==> config.mk <==
export PLATFORM = asap7
export DESIGN_NAME = sram_port_arbiter
export DESIGN_NICKNAME = d
export VERILOG_FILES = /design/src/rtl/sram_port_arbiter.sv
export SDC_FILE = /design/constraint.sdc
export NUM_CORES = 1
export LEC_CHECK = 0
export ABC_AREA = 1
export BUFFER_PORTS_ARGS = -buffer_cell BUFx2_ASAP7_75t_R
export CORE_ASPECT_RATIO = 1.2
export CORE_UTILIZATION = 49
export CORNER = BC
export DETAILED_ROUTE_END_ITERATION = 7
export PLACE_DENSITY_LB_ADDON = 0.12
export SLEW_MARGIN = 10
export SYNTH_ARGS = -nofsm -noshare
export SYNTH_HDL_FRONTEND = slang
export SYNTH_SLANG_ARGS = --single-unit
==> constraint.sdc <==
# times in ps, capacitances in fF
create_clock -name clk -period 190 [get_ports clk]
set_clock_uncertainty 15 [all_clocks]
set_input_delay 19 -clock clk [delete_from_list [all_inputs] [get_ports clk]]
set_output_delay 19 -clock clk [all_outputs]
set_load 3 [all_outputs]
==> src/rtl/sram_port_arbiter.sv <==
// sram_port_arbiter
// Round-robin front end for the 4 KB single-port SRAM macro. Two valid/ready
// request ports share one macro; each access runs SETUP -> ACCESS (-> CAPTURE
// for reads) with the macro strobes and address/data driven from registers.
module sram_port_arbiter #(
   parameter int ADDR_W = 12,
   parameter int DATA_W = 8
) (
   input  logic              clk,
   input  logic              reset,
   // requester A (image-load path)
   input  logic              a_req_valid,
   output logic              a_req_ready,
   input  logic              a_req_we,
   input  logic [ADDR_W-1:0] a_req_addr,
   input  logic [DATA_W-1:0] a_req_wdata,
   output logic              a_rsp_valid,
   output logic [DATA_W-1:0] a_rsp_rdata,
   // requester B (convolution datapath)
   input  logic              b_req_valid,
   output logic              b_req_ready,
   input  logic              b_req_we,
   input  logic [ADDR_W-1:0] b_req_addr,
   input  logic [DATA_W-1:0] b_req_wdata,
   output logic              b_rsp_valid,
   output logic [DATA_W-1:0] b_rsp_rdata,
   // status
   output logic              busy,
   // SRAM macro side
   output logic [ADDR_W-1:0] sram_addr,
   output logic [DATA_W-1:0] sram_din,
   output logic              sram_write_en,
   output logic              sram_sense_en,
   input  logic [DATA_W-1:0] sram_dout
);

   localparam int NUM_REQ = 2;

   typedef enum logic [1:0] {IDLE, SETUP, ACCESS, CAPTURE} state_t;

   typedef struct packed {
      logic              we;
      logic [ADDR_W-1:0] addr;
      logic [DATA_W-1:0] wdata;
   } req_t;

   state_t                   state;
   logic                     last_grant;   // 0 = A, 1 = B
   logic                     owner;        // requester that owns the access in flight
   logic                     op_we;
   logic [DATA_W-1:0]        rdata;        // shared read-data register for both ports
   logic [NUM_REQ-1:0]       req_valid;
   logic [NUM_REQ-1:0]       grant;
   logic [NUM_REQ-1:0]       rsp_pulse;
   req_t [NUM_REQ-1:0]       req;
   req_t                     win_req;
   logic                     win;

   assign req_valid = {b_req_valid, a_req_valid};
   assign req[0]    = {a_req_we, a_req_addr, a_req_wdata};
   assign req[1]    = {b_req_we, b_req_addr, b_req_wdata};

   // Grant only in IDLE and never during reset; on contention the requester
   // that was not served last wins.
   always_comb begin
      grant = '0;
      if (!reset && state == IDLE) begin
         if (req_valid[0] && (!req_valid[1] || last_grant))
            grant[0] = 1'b1;
         else if (req_valid[1])
            grant[1] = 1'b1;
      end
   end

   assign win     = grant[1];
   assign win_req = req[win];

   // Access sequencer: latches the winning request, then drives the strobes
   // with a fixed one-cycle setup before the access cycle.
   always_ff @(posedge clk) begin
      if (reset) begin
         state         <= IDLE;
         last_grant    <= 1'b1;
         owner         <= 1'b0;
         op_we         <= 1'b0;
         sram_addr     <= '0;
         sram_din      <= '0;
         sram_write_en <= 1'b0;
         sram_sense_en <= 1'b0;
         rdata         <= '0;
         rsp_pulse     <= '0;
      end else begin
         // strobes and response pulses are single-cycle by default
         sram_write_en <= 1'b0;
         sram_sense_en <= 1'b0;
         rsp_pulse     <= '0;
         case (state)
            IDLE: begin
               if (|grant) begin
                  owner      <= win;
                  last_grant <= win;
                  op_we      <= win_req.we;
                  sram_addr  <= win_req.addr;
                  sram_din   <= win_req.wdata;
                  state      <= SETUP;
               end
            end
            SETUP: begin
               // address/data have been stable for a full cycle; fire the strobe
               sram_write_en <= op_we;
               sram_sense_en <= !op_we;
               state         <= ACCESS;
            end
            ACCESS: begin
               state <= op_we ? IDLE : CAPTURE;
            end
            CAPTURE: begin
               rdata            <= sram_dout;
               rsp_pulse[owner] <= 1'b1;
               state            <= IDLE;
            end
            default: state <= IDLE;
         endcase
      end
   end

   assign busy        = (state != IDLE);
   assign a_req_ready = grant[0];
   assign b_req_ready = grant[1];
   assign a_rsp_valid = rsp_pulse[0];
   assign b_rsp_valid = rsp_pulse[1];
   assign a_rsp_rdata = rdata;
   assign b_rsp_rdata = rdata;

endmodule

=== Word-level counts from Yosys, hierarchy flattened ===
Index checks and enable logic that the tools add are counted.

* Reduce and logical (&&, ||, !) cells: 13
* $lt $le $gt $ge: 3
* Bitwise gates (word level): 2
* Equality and inequality tests: 4
* Muxes and demuxes: 11

{| class="wikitable"
|+ Operator list
! operator !! number
|-
| 2-to-1 mux 21 bit || 2
|-
| one-hot mux 2 bit (4 select lines) || 1
|-
| 2-to-1 mux 2 bit || 3
|-
| OR reduction 2 bit || 3
|-
| == test 2 bit (second input constant) || 2
|-
| less-than comparator 1 x 2 -> 1 bit (second input constant) || 2
|-
| 2-to-1 mux 1 bit || 4
|-
| logical AND 1 bit || 3
|-
| zero test 1 bit || 3
|-
| == test 2 x 1 -> 1 bit (second input constant) || 1
|-
| zero test 2 bit || 1
|-
| != test 2 x 1 -> 1 bit (second input constant) || 1
|-
| inverter 1 bit || 2
|-
| AND reduction 2 bit || 1
|-
| nonzero test 2 bit || 1
|-
| demux 1 bit (select 1 bit) || 1
|-
| greater-or-equal comparator 1 bit (second input constant) || 1
|-
| logical OR 1 bit || 1
|}

* Register bits after elaboration: 37
* Bits of input ports: 54
* Logic and storage cells: 43
* Output and inout bits: 43

=== Longest topological paths before layout ===
Gate-level depths: netlist of the first run.

* Depth in word-level cells: 8
* Mapped depth: 7
* Gate-level depth less buffers: 6

=== Least setup slack after synthesis of the first run ===
Ideal clock, no wire load.

* Kind: reg2reg
* Start point: register state[0]
* End point: register op_we
* Clock period less this slack: 176.7 ps
* Stages on the path, launching flop included: 7
* Required time: 159.8 ps
* Arrival: 146.5 ps
* Path buffers: 1
* Setup slack: 13.3 ps
* Setup time: 15.2 ps
* Cells stage by stage: DFFHQNx1 -> NAND2x2 -> NOR2x2 -> NAND2x2 -> BUFx3 -> OAI21x1 -> AOI21x1

* Longest elaborated chain between the ends: 5
* Elaborated cells between the ends (all ways): 7
* Those cells by class: mux: 3; reduce/logical: 4

{| class="wikitable"
|+ Ends and longest elaborated chain
! element !! line !! source
|-
| start: declaration || 47 || <nowiki>state_t state;</nowiki>
|-
| start signal: assignment || 115 || <nowiki>state <= op_we ? IDLE : CAPTURE;</nowiki>
|-
| zero test 2 bit * || 67, 97 ||
|-
| logical AND 1 bit || 67 || <nowiki>if (!reset && state == IDLE) begin</nowiki>
|-
| 2-to-1 mux 2 bit || 67 ||
|-
| 2-to-1 mux 21 bit (not written as such) or OR reduction 2 bit (tied branches) || 76, 99 ||
|-
| 2-to-1 mux 21 bit (not written as such) or AND reduction 2 bit (tied branches) || n/a ||
|-
| end signal: assignment || 102 || <nowiki>op_we <= win_req.we;</nowiki>
|-
| end: declaration || 50 || <nowiki>logic op_we;</nowiki>
|}

Mark *: on every way between the ends. The rest lies on a longest branch, timed or not. The select of a mux whose other input is x is not followed.
A chain may end at the register's enable or synchronous reset.

=== Final worst setup path of the first run ===
* Start point: register state[1]
* End point: register rdata[5], in the netlist a_rsp_rdata[5]

* Longest elaborated chain between the ends: 1

{| class="wikitable"
|+ Ends and longest elaborated chain
! element !! line !! source
|-
| == test 2 bit || 97 || <nowiki>case (state)</nowiki>
|-
| end signal: assignment || 118 || <nowiki>rdata <= sram_dout;</nowiki>
|-
| end: declaration || 51 || <nowiki>logic [DATA_W-1:0] rdata;</nowiki>
|}

No other way between the ends.

==> flow_summary.ini, run 1 <==
[placement]
place.gp.congestion = 0.525
dp.cells = 372
portBuffers = 96
dpl.hpwl_um = 487

[clocking]
cts_made_buffers = 5
tritoncts = built
clkTransAtPathRegs_ps = 26
cts_buffer_depth = 2
root_buffer = BUFx2
clock_latency_ps = 38
htreeDepth = 2
cts_sinks = 37

[detailed_routing]
antenna_left = 0
drt-m2-wl_um = 250
wl_m4_um = 81
dr.max_layer_used = M5
route.m3.wl_um = 449
vias_per_cell = 5.60
drc = 0
dr.pass1.iters = 3
vias = 2900
wl_per_cell_um = 1.59
initialDrtViolationCount = 10
routed_wl_um = 823

[critical_path]
critPathLaunchType = flip-flop
crit_type = flip-flop to flip-flop
cp-end-kind = flip-flop
crit_slowest_cell = DFFHQNx2
critPathMaxStageDelay_ps = 52
crit_fanout = 10
path_cells = BUFx4f > BUFx3 > NOR2x1 > BUFx3 > OA21x2 > OA21x2 > BUFx2
cp_top_family = buffers and inverters
path_buf_inv = 4
critPathRequiredTime_ps = 207
cp.arrival_ps = 203

[run]
cap_violations = 0

[global_route]
gr-total-overflow = 0
grt_pass1_vias = 2801
grt_max_degree = 34
track_usage_pct = 10.2
grt_pass1_wl_um = 1230

[yosys]
yosys-top-cells-area = DFFHQNx1 37%, AOI21x1 18%, OAI21x1 18%, INVx1 5.8%, OA21x2 5.6%
async_reset_ff_share_pct = 0
synth_nets = 276
yosysWarnings = 1
seq_area_frac_synth_pct = 36.8
syn_area_per_cell_sq_um = 0.132
synthDominantCellAreaShare_pct = 36.8
syn_area_sq_um = 29.3
yosysTopAreaCell = DFFHQNx1
ys_ff_latch = 37
synth_ff_type = DFFHQNx1
ys_types = 22
synth_common_cells = 44 x AOI21x1, 44 x OAI21x1, 39 x INVx1
syn_inst = 222

[die]
die_h_um = 10.5
initial_core_util_pct = 49.9
die_w_um = 9.06
io_pins = 97
coreArea_sq_um = 58.8
num_rows = 31
dieArea_sq_um = 94.9

[timing]
fmax_ghz = 5.37
rsz0062_at_grt = true
slew-limit-headroom_pct = 78.7
maxSlewViolCount = 0
setup_viol = 0
finalSetupTns_ps = 0
tightest_slew_ps = 68.1
period_needed_ps = 186
fin_crit_sh_pct = 98.0
hold_violations = 1
whs_ps = -0.135

[status]
violations = hold timing
status = complete, but fails checks

[final_layout]
drive_gt1_share_pct = 62.1
area_growth_pct = 66.2
finalNetCount = 509
diodes = 0
fin_cells = 518
fillers = 264

[pwr]
ir_drop_mv = 5.22
p_per_area_nw_per_um2 = 19000
power_uw = 925
cellLeakagePower_uw = 0.0285

[worst_hold_path]
hp-class = primary input to flip-flop
[sequential cells by signal (all words and copies together) (netlist names)]
register and cells:
sram_addr 12, a_rsp_rdata 8, sram_din 8, rsp_pulse 2
state 2, last_grant 1, op_we 1, owner 1
sram_sense_en 1, sram_write_en 1
[final cells by class]
type / instances / area [sq um] / share of cell area (%)
repair buffers: 249 / 19.2 / 39.4
flip-flops and latches: 37 / 10.8 / 22.2
well taps: 62 / 1.81 / 3.71
multi-input cells: 120 / 14.1 / 28.9
inverters: 42 / 1.91 / 3.92
clock buffers: 8 / 0.904 / 1.86
[power breakdown]
group	switching, uW	internal (uW)	total, uW
combinational	195	168	363
sequential	11.7	336	348
clock	101	113	214
total	308	617	925
[metrics by stage]
stage	cell area, sq um	setup slack [ps]	utilization (%)	hold WS (ps)
floorplan	29.3	13.3	-	-0.735
global placement	37.1	14.8	63.1	17.3
detailed placement	37.1	13.6	63.1	17.5
CTS	45.7	3.71	77.8	-22.2
global route	48.7	0.0440	82.9	0.406
finish	48.7	3.87	82.9	-0.135
[tightest hold or removal path, delay by kind of cell]
kind | cells | cell delay (ps)
buf+inv | 3 | 35
compound gates | 2 | 12
[repair_timing]
| item | 4_1_cts | 5_1_grt |
|---|---|---|
| hold buffers | 102 | 25 |
| pin swaps | 1 | 3 |
| hold endpoints to repair | 32 | 14 |
| setup buffers | 3 | 8 |
| setup endpoints to repair | 2 | 8 |
| resized for setup | 2 | 5 |
[logic make-up (layout without fill, tap and decap cells)]
logic type      after synthesis  in the layout  synth area share [%]
simple gates                 13             13                  5.97
flops                        37             37                  36.8
compound gates              107            107                  42.1
buf+inv                      65            299                  15.1
[final timing paths]
kind                  from              to  slack (ps)  depth (start not counted)
max reg2reg       state[1]  a_rsp_rdata[5]           4                          7
max               state[1]  a_rsp_rdata[5]           4                          7
min reg2reg          op_we   sram_sense_en          24                          1
min          a_req_addr[1]    sram_addr[1]        -0.1                          5
[layout by cell type, fill, tap and decap left out, types with 3 or more instances in the layout]
master and n:
INVx1 39, AND3x1 3, BUFx3 17, DFFHQNx1 35, OA21x2 16, NOR2x1 3, BUFx2 228, OAI21x1 44
BUFx6f 7, AOI21x1 44
[layer usage]
metal | track usage [%] | vias up
M7 | 0 | -
M5 | 3.57 | 0
M4 | 4.30 | 60
M2 | 19.6 | 1476
M1 | - | 1182
M6 | 0 | 0
M3 | 22.1 | 182
No activity file was read; power rests on OpenSTA's default activity.
==> run 2: changes to the inputs <==
--- a/config.mk
+++ b/config.mk
@@ -8,10 +8,12 @@
 export ABC_AREA = 1
 export BUFFER_PORTS_ARGS = -buffer_cell BUFx2_ASAP7_75t_R
 export CORE_ASPECT_RATIO = 1.2
-export CORE_UTILIZATION = 49
+export CORE_UTILIZATION = 53
 export CORNER = BC
 export DETAILED_ROUTE_END_ITERATION = 7
+export GPL_TIMING_DRIVEN = 0
 export PLACE_DENSITY_LB_ADDON = 0.12
+export SKIP_LAST_GASP = 1
 export SLEW_MARGIN = 10
 export SYNTH_ARGS = -nofsm -noshare
 export SYNTH_HDL_FRONTEND = slang
==> constraint.sdc (replaced) <==
# times in ps, capacitances in fF
create_clock -name clk -period 223 [get_ports clk]
set_clock_uncertainty 15 [all_clocks]
set_input_delay 22.3 -clock clk [delete_from_list [all_inputs] [get_ports clk]]
set_output_delay 22.3 -clock clk [all_outputs]
set_load 3 [all_outputs]
==> run 2 against run 1 <==
Net effect: the run now ends clean; sequential power fell by 15%; via count is 0.79% lower; critical endpoint is now b_req_ready; sequential share of layout area up 0.82 points; cell area fell by 3.7%.
==> flow_summary.ini, run 2 (same netlist as run 1, synthesis figures left out) <==
[critical_path]
worst_r2r_path_depth = 8
critPathRequiredTime_ps = 186
critPathLaunchType = flip-flop
critPathMaxStageDelay_ps = 41
path_depth = 5
path_buf_inv = 3
cp-end-kind = output port
crit_fanout = 10
crit_type = flip-flop to output port
r2r_setup_slack_ps = 22
crit_path_frequent_cell = BUFx6f
crit_slowest_cell = DFFHQNx1
cp_top_family = buffers and inverters
path_cells = BUFx6f > NAND3x2 > NOR3x2 > BUFx6f > BUFx2
cp.arrival_ps = 174

[die]
io_pins = 97
die_h_um = 10.1
die_w_um = 8.79
initial_core_util_pct = 55.4
dieArea_sq_um = 89.2
coreArea_sq_um = 52.9
num_rows = 29

[clocking]
cts_made_buffers = 5
clkTransAtPathRegs_ps = 27
root_buffer = BUFx2
tritoncts = built
cts_sinks = 37
htreeDepth = 2
cts_buffer_depth = 2
clock_latency_ps = 39

[final_layout]
drive_gt1_share_pct = 60.0
largest_register_ffs = 12
layout_commonest_cell = BUFx2
most-common-layout-cells = 218 x BUFx2, 44 x AOI21x1, 44 x OAI21x1, 39 x INVx1, 36 x DFFHQNx1
diodes = 0
finalNetCount = 488
regMostFlops = sram_addr
fillers = 179
area_growth_pct = 60.1
final_area_sq_um = 46.9

[detailed_routing]
drc = 0
initialDrtViolationCount = 16
routed_wl_um = 836
dr.pass1.iters = 4
antenna_left = 0
vias_per_cell = 5.84
vias = 2877
wl_per_cell_um = 1.70

[timing]
fin_crit_sh_pct = 94.6
slew-limit-headroom_pct = 84.1
fin_ws_ps = 12.1
fmax_ghz = 4.74
finalSetupTns_ps = 0
hold_violations = 0
rsz0062_at_grt = false
tightest_slew_ps = 50.9
maxSlewViolCount = 0
setup_viol = 0
period_needed_ps = 211

[pwr]
p_per_area_nw_per_um2 = 16700
cellLeakagePower_uw = 0.0270
power_uw = 784
ir_drop_mv = 4.65

[run]
cap_violations = 0

[placement]
dpl.hpwl_um = 475
portBuffers = 96
pre_cts_slack_ps = 40.4
dpl_cell_area_sq_um = 38.0
place.gp.congestion = 0.496

[status]
status = finished clean

[worst_hold_path]
hp-class = primary input to flip-flop
holdPathStages = 4

[global_route]
gr-total-overflow = 0
grt_max_degree = 12
track_usage_pct = 11.8
grt_pass1_wl_um = 1320
grt_pass1_vias = 2959
-- run 2: per-layer routing --
layer  global-route usage, %  vias up  wire length [um]
M5                      5.81        2                60
M7                         0        -                 0
M1                         -     1140                 -
M6                         0        0                 0
M2                      20.6     1479               253
M4                      4.60       64                76
M3                      26.4      192               445
-- run 2: tightest hold or removal path: cells and delay by family --
kind	cells	cell delay (ps)
AO/OA/AOI/OAI	1	16
buffers and inverters	3	34
-- run 2: repair_timing --
action / 4_1_cts / 5_1_grt
setup buffers: 1 / 3
pin swaps: 1 / 0
endpoints found under the hold margin: 32 / 4
hold buffers: 101 / 4
setup endpoints to repair: 1 / 1
resized for setup: 1 / 0
-- run 2: layout make-up --
class	instances	area, sq um	area share [%]
Timing Repair Buffer	205	15.0	32.0
Multi-Input combinational cell	120	14.1	30.0
Sequential cell	37	10.8	23.0
Buffer	23	2.52	5.38
Inverter	42	1.91	4.07
Tap cell	58	1.69	3.60
Clock buffer	8	0.904	1.93
-- run 2: worst paths after layout --
path | to | from
hold / removal | a_rsp_rdata[7] | sram_dout[7]
hold reg to reg | last_grant | last_grant
setup reg to reg | sram_din[7] | state[0]
setup / recovery | b_req_ready | state[1]
-- run 2: stage by stage --
step	hold WS [ps]	util (%)	cells
global placement	20.4	71.9	376
global route	2.89	88.8	493
floorplan	2.56	-	222
detailed placement	20.6	71.9	376
CTS	-6.41	87.7	486
finish	3.72	88.8	493
-- run 2: power by group --
part           switching [uW]  internal, uW  total, uW  leakage [uW]
clock                    86.1          96.4        183      0.000718
combinational             166           138        305        0.0203
sequential               10.5           286        297       0.00604
total                     263           521        784        0.0270
==> run 3: changes to the inputs <==
--- a/config.mk
+++ b/config.mk
@@ -6,11 +6,11 @@
 export NUM_CORES = 1
 export LEC_CHECK = 0
 export ABC_AREA = 1
-export BUFFER_PORTS_ARGS = -buffer_cell BUFx2_ASAP7_75t_R
 export CORE_ASPECT_RATIO = 1.2
-export CORE_UTILIZATION = 53
+export CORE_UTILIZATION = 62
 export CORNER = BC
 export DETAILED_ROUTE_END_ITERATION = 7
+export DONT_BUFFER_PORTS = 1
 export GPL_TIMING_DRIVEN = 0
 export PLACE_DENSITY_LB_ADDON = 0.12
 export SKIP_LAST_GASP = 1
==> constraint.sdc (replaced) <==
# times in ps, capacitances in fF
create_clock -name clk -period 232 [get_ports clk]
set_clock_uncertainty 15 [all_clocks]
set_input_delay 23.2 -clock clk [delete_from_list [all_inputs] [get_ports clk]]
set_output_delay 23.2 -clock clk [all_outputs]
set_load 3 [all_outputs]
==> run 3 against run 2 <==
Net effect: clock-buffer cell count fell by 1; cell count is 15% lower; routed wire length grew 6.9%; sequential power down 4%; global-route usage barely moved; clock power grew 3%; first-iteration DRC count down 63%; setup slack worse by 3.9 ps; largest power group is now registers.
==> flow_summary.ini, run 3 (same netlist as run 1, synthesis figures left out) <==
[detailed_routing]
wl_m4_um = 116
drc = 0
wl_per_cell_um = 2.12
route.m3.wl_um = 471
vias = 2751
initialDrtViolationCount = 6
routed_wl_um = 894
vias_per_cell = 6.53
dr.pass1.iters = 4
drt-m2-wl_um = 245
antenna_left = 0

[global_route]
grt_pass1_wl_um = 1160
grt_pass1_vias = 2497
gr-total-overflow = 0
track_usage_pct = 11.8
grt_max_degree = 13

[die]
io_pins = 97
coreArea_sq_um = 45.3
die_w_um = 8.28
die_h_um = 9.53
dieArea_sq_um = 78.9
initial_core_util_pct = 64.7
num_rows = 27

[pwr]
cellLeakagePower_uw = 0.0236
p_per_area_nw_per_um2 = 17900
power_uw = 752
ir_drop_mv = 6.13

[final_layout]
most-common-layout-cells = 153 x BUFx2, 44 x AOI21x1, 44 x OAI21x1, 39 x INVx1, 36 x DFFHQNx1
drive_gt1_share_pct = 52.6
final_area_sq_um = 41.9
fillers = 129
layout_commonest_cell = BUFx2
area_growth_pct = 42.9
fin_cells = 421
regMostFlops = sram_addr
diodes = 0
largest_register_ffs = 12
finalNetCount = 420

[critical_path]
crit_type = flip-flop to flip-flop
cp.arrival_ps = 241
critPathLaunchType = flip-flop
critPathRequiredTime_ps = 250
crit_fanout = 10
cp-end-kind = flip-flop

[placement]
dpl.hpwl_um = 466
dpl_cell_area_sq_um = 30.9
place.gp.congestion = 0.541
dp.cells = 276
portBuffers = 0

[clocking]
clock_latency_ps = 39
root_buffer = BUFx2
cts_sinks = 37
tritoncts = built
clkTransAtPathRegs_ps = 28
postCtsSetupBuffers = 0
cts_buffer_depth = 2
htreeDepth = 2
cts_made_buffers = 5

[timing]
finalSetupTns_ps = 0
period_needed_ps = 224
slew-limit-headroom_pct = 80.8
tightest_slew_ps = 61.6
setup_viol = 0
whs_ps = 1.09
maxSlewViolCount = 0
rsz0062_at_grt = false
fin_crit_sh_pct = 96.4
hold_violations = 0
fmax_ghz = 4.47

[worst_hold_path]
hp-class = primary input to flip-flop

[run]
cap_violations = 0

[status]
status = finished clean
[run 3: changes by cell type in the layout (fill, tap and decap cells not counted)]
cell	before	now
BUFx4f	1	2
INVx3	2	3
BUFx3	5	1
BUFx12	3	1
BUFx2	218	153
BUFx24	0	1
[run 3: per-layer routing]
metal | GRT usage (%) | share of wire [%] | up-vias
M1 | - | - | 1005
M2 | 20.0 | 27 | 1412
M3 | 26.4 | 53 | 263
M4 | 6.33 | 13 | 71
M5 | 4.76 | 6.7 | 0
M6 | 0 | 0 | 0
M7 | 0 | 0 | -
[run 3: cell type report]
| cell class | count | area [sq um] | share of cell area (%) |
|---|---|---|---|
| Inverter | 42 | 1.91 | 4.56 |
| Multi-Input combinational cell | 120 | 14.1 | 33.6 |
| Tap cell | 54 | 1.57 | 3.76 |
| Clock inverter | 1 | 0.0729 | 0.174 |
| Clock buffer | 7 | 0.919 | 2.19 |
| Sequential cell | 37 | 10.8 | 25.8 |
| Buffer | 23 | 2.52 | 6.02 |
| Timing Repair Buffer | 137 | 9.99 | 23.9 |
[run 3: worst paths after layout]
kind	startpoint	end	slack, ps	cells after the start
worst max-delay path	state[0]	sram_addr[7]	8	9
worst min-delay path	a_req_addr[1]	sram_addr[1]	1	5
worst max register to register	state[0]	sram_addr[7]	8	9
worst min register to register	last_grant	last_grant	24	1
[run 3: per-stage QoR]
step	utilization, %	setup WS [ps]
5_1_grt	92.5	3.58
4_1_cts	86.8	9.85
6_report	92.5	8.25
3_5_place_dp	68.2	44.4
3_3_place_gp	68.2	48.1
2_1_floorplan	-	55.3
[run 3: timing repair]
action / in CTS / in global routing
endpoints found under the hold margin: 37 / 22
setup endpoints to repair: 0 / 1
hold buffers: 102 / 35
resized for setup: 0 / 1
[run 3: critical path: stages, from the launching register on]
cell and delay [ps]:
DFFHQNx2 58, NAND2x2 24, NOR2x2 15, OAI21x1 16, BUFx6f 23, AOI21x1 10, BUFx2 16, AOI21x1 8
BUFx2 14, BUFx2 12
[run 3: where the power goes]
group / total [uW] / switching (uW) / internal (uW)
Clock: 189 / 89.5 / 99.3
Combinational: 277 / 160 / 117
Sequential: 286 / 10.9 / 275
Total: 752 / 260 / 492
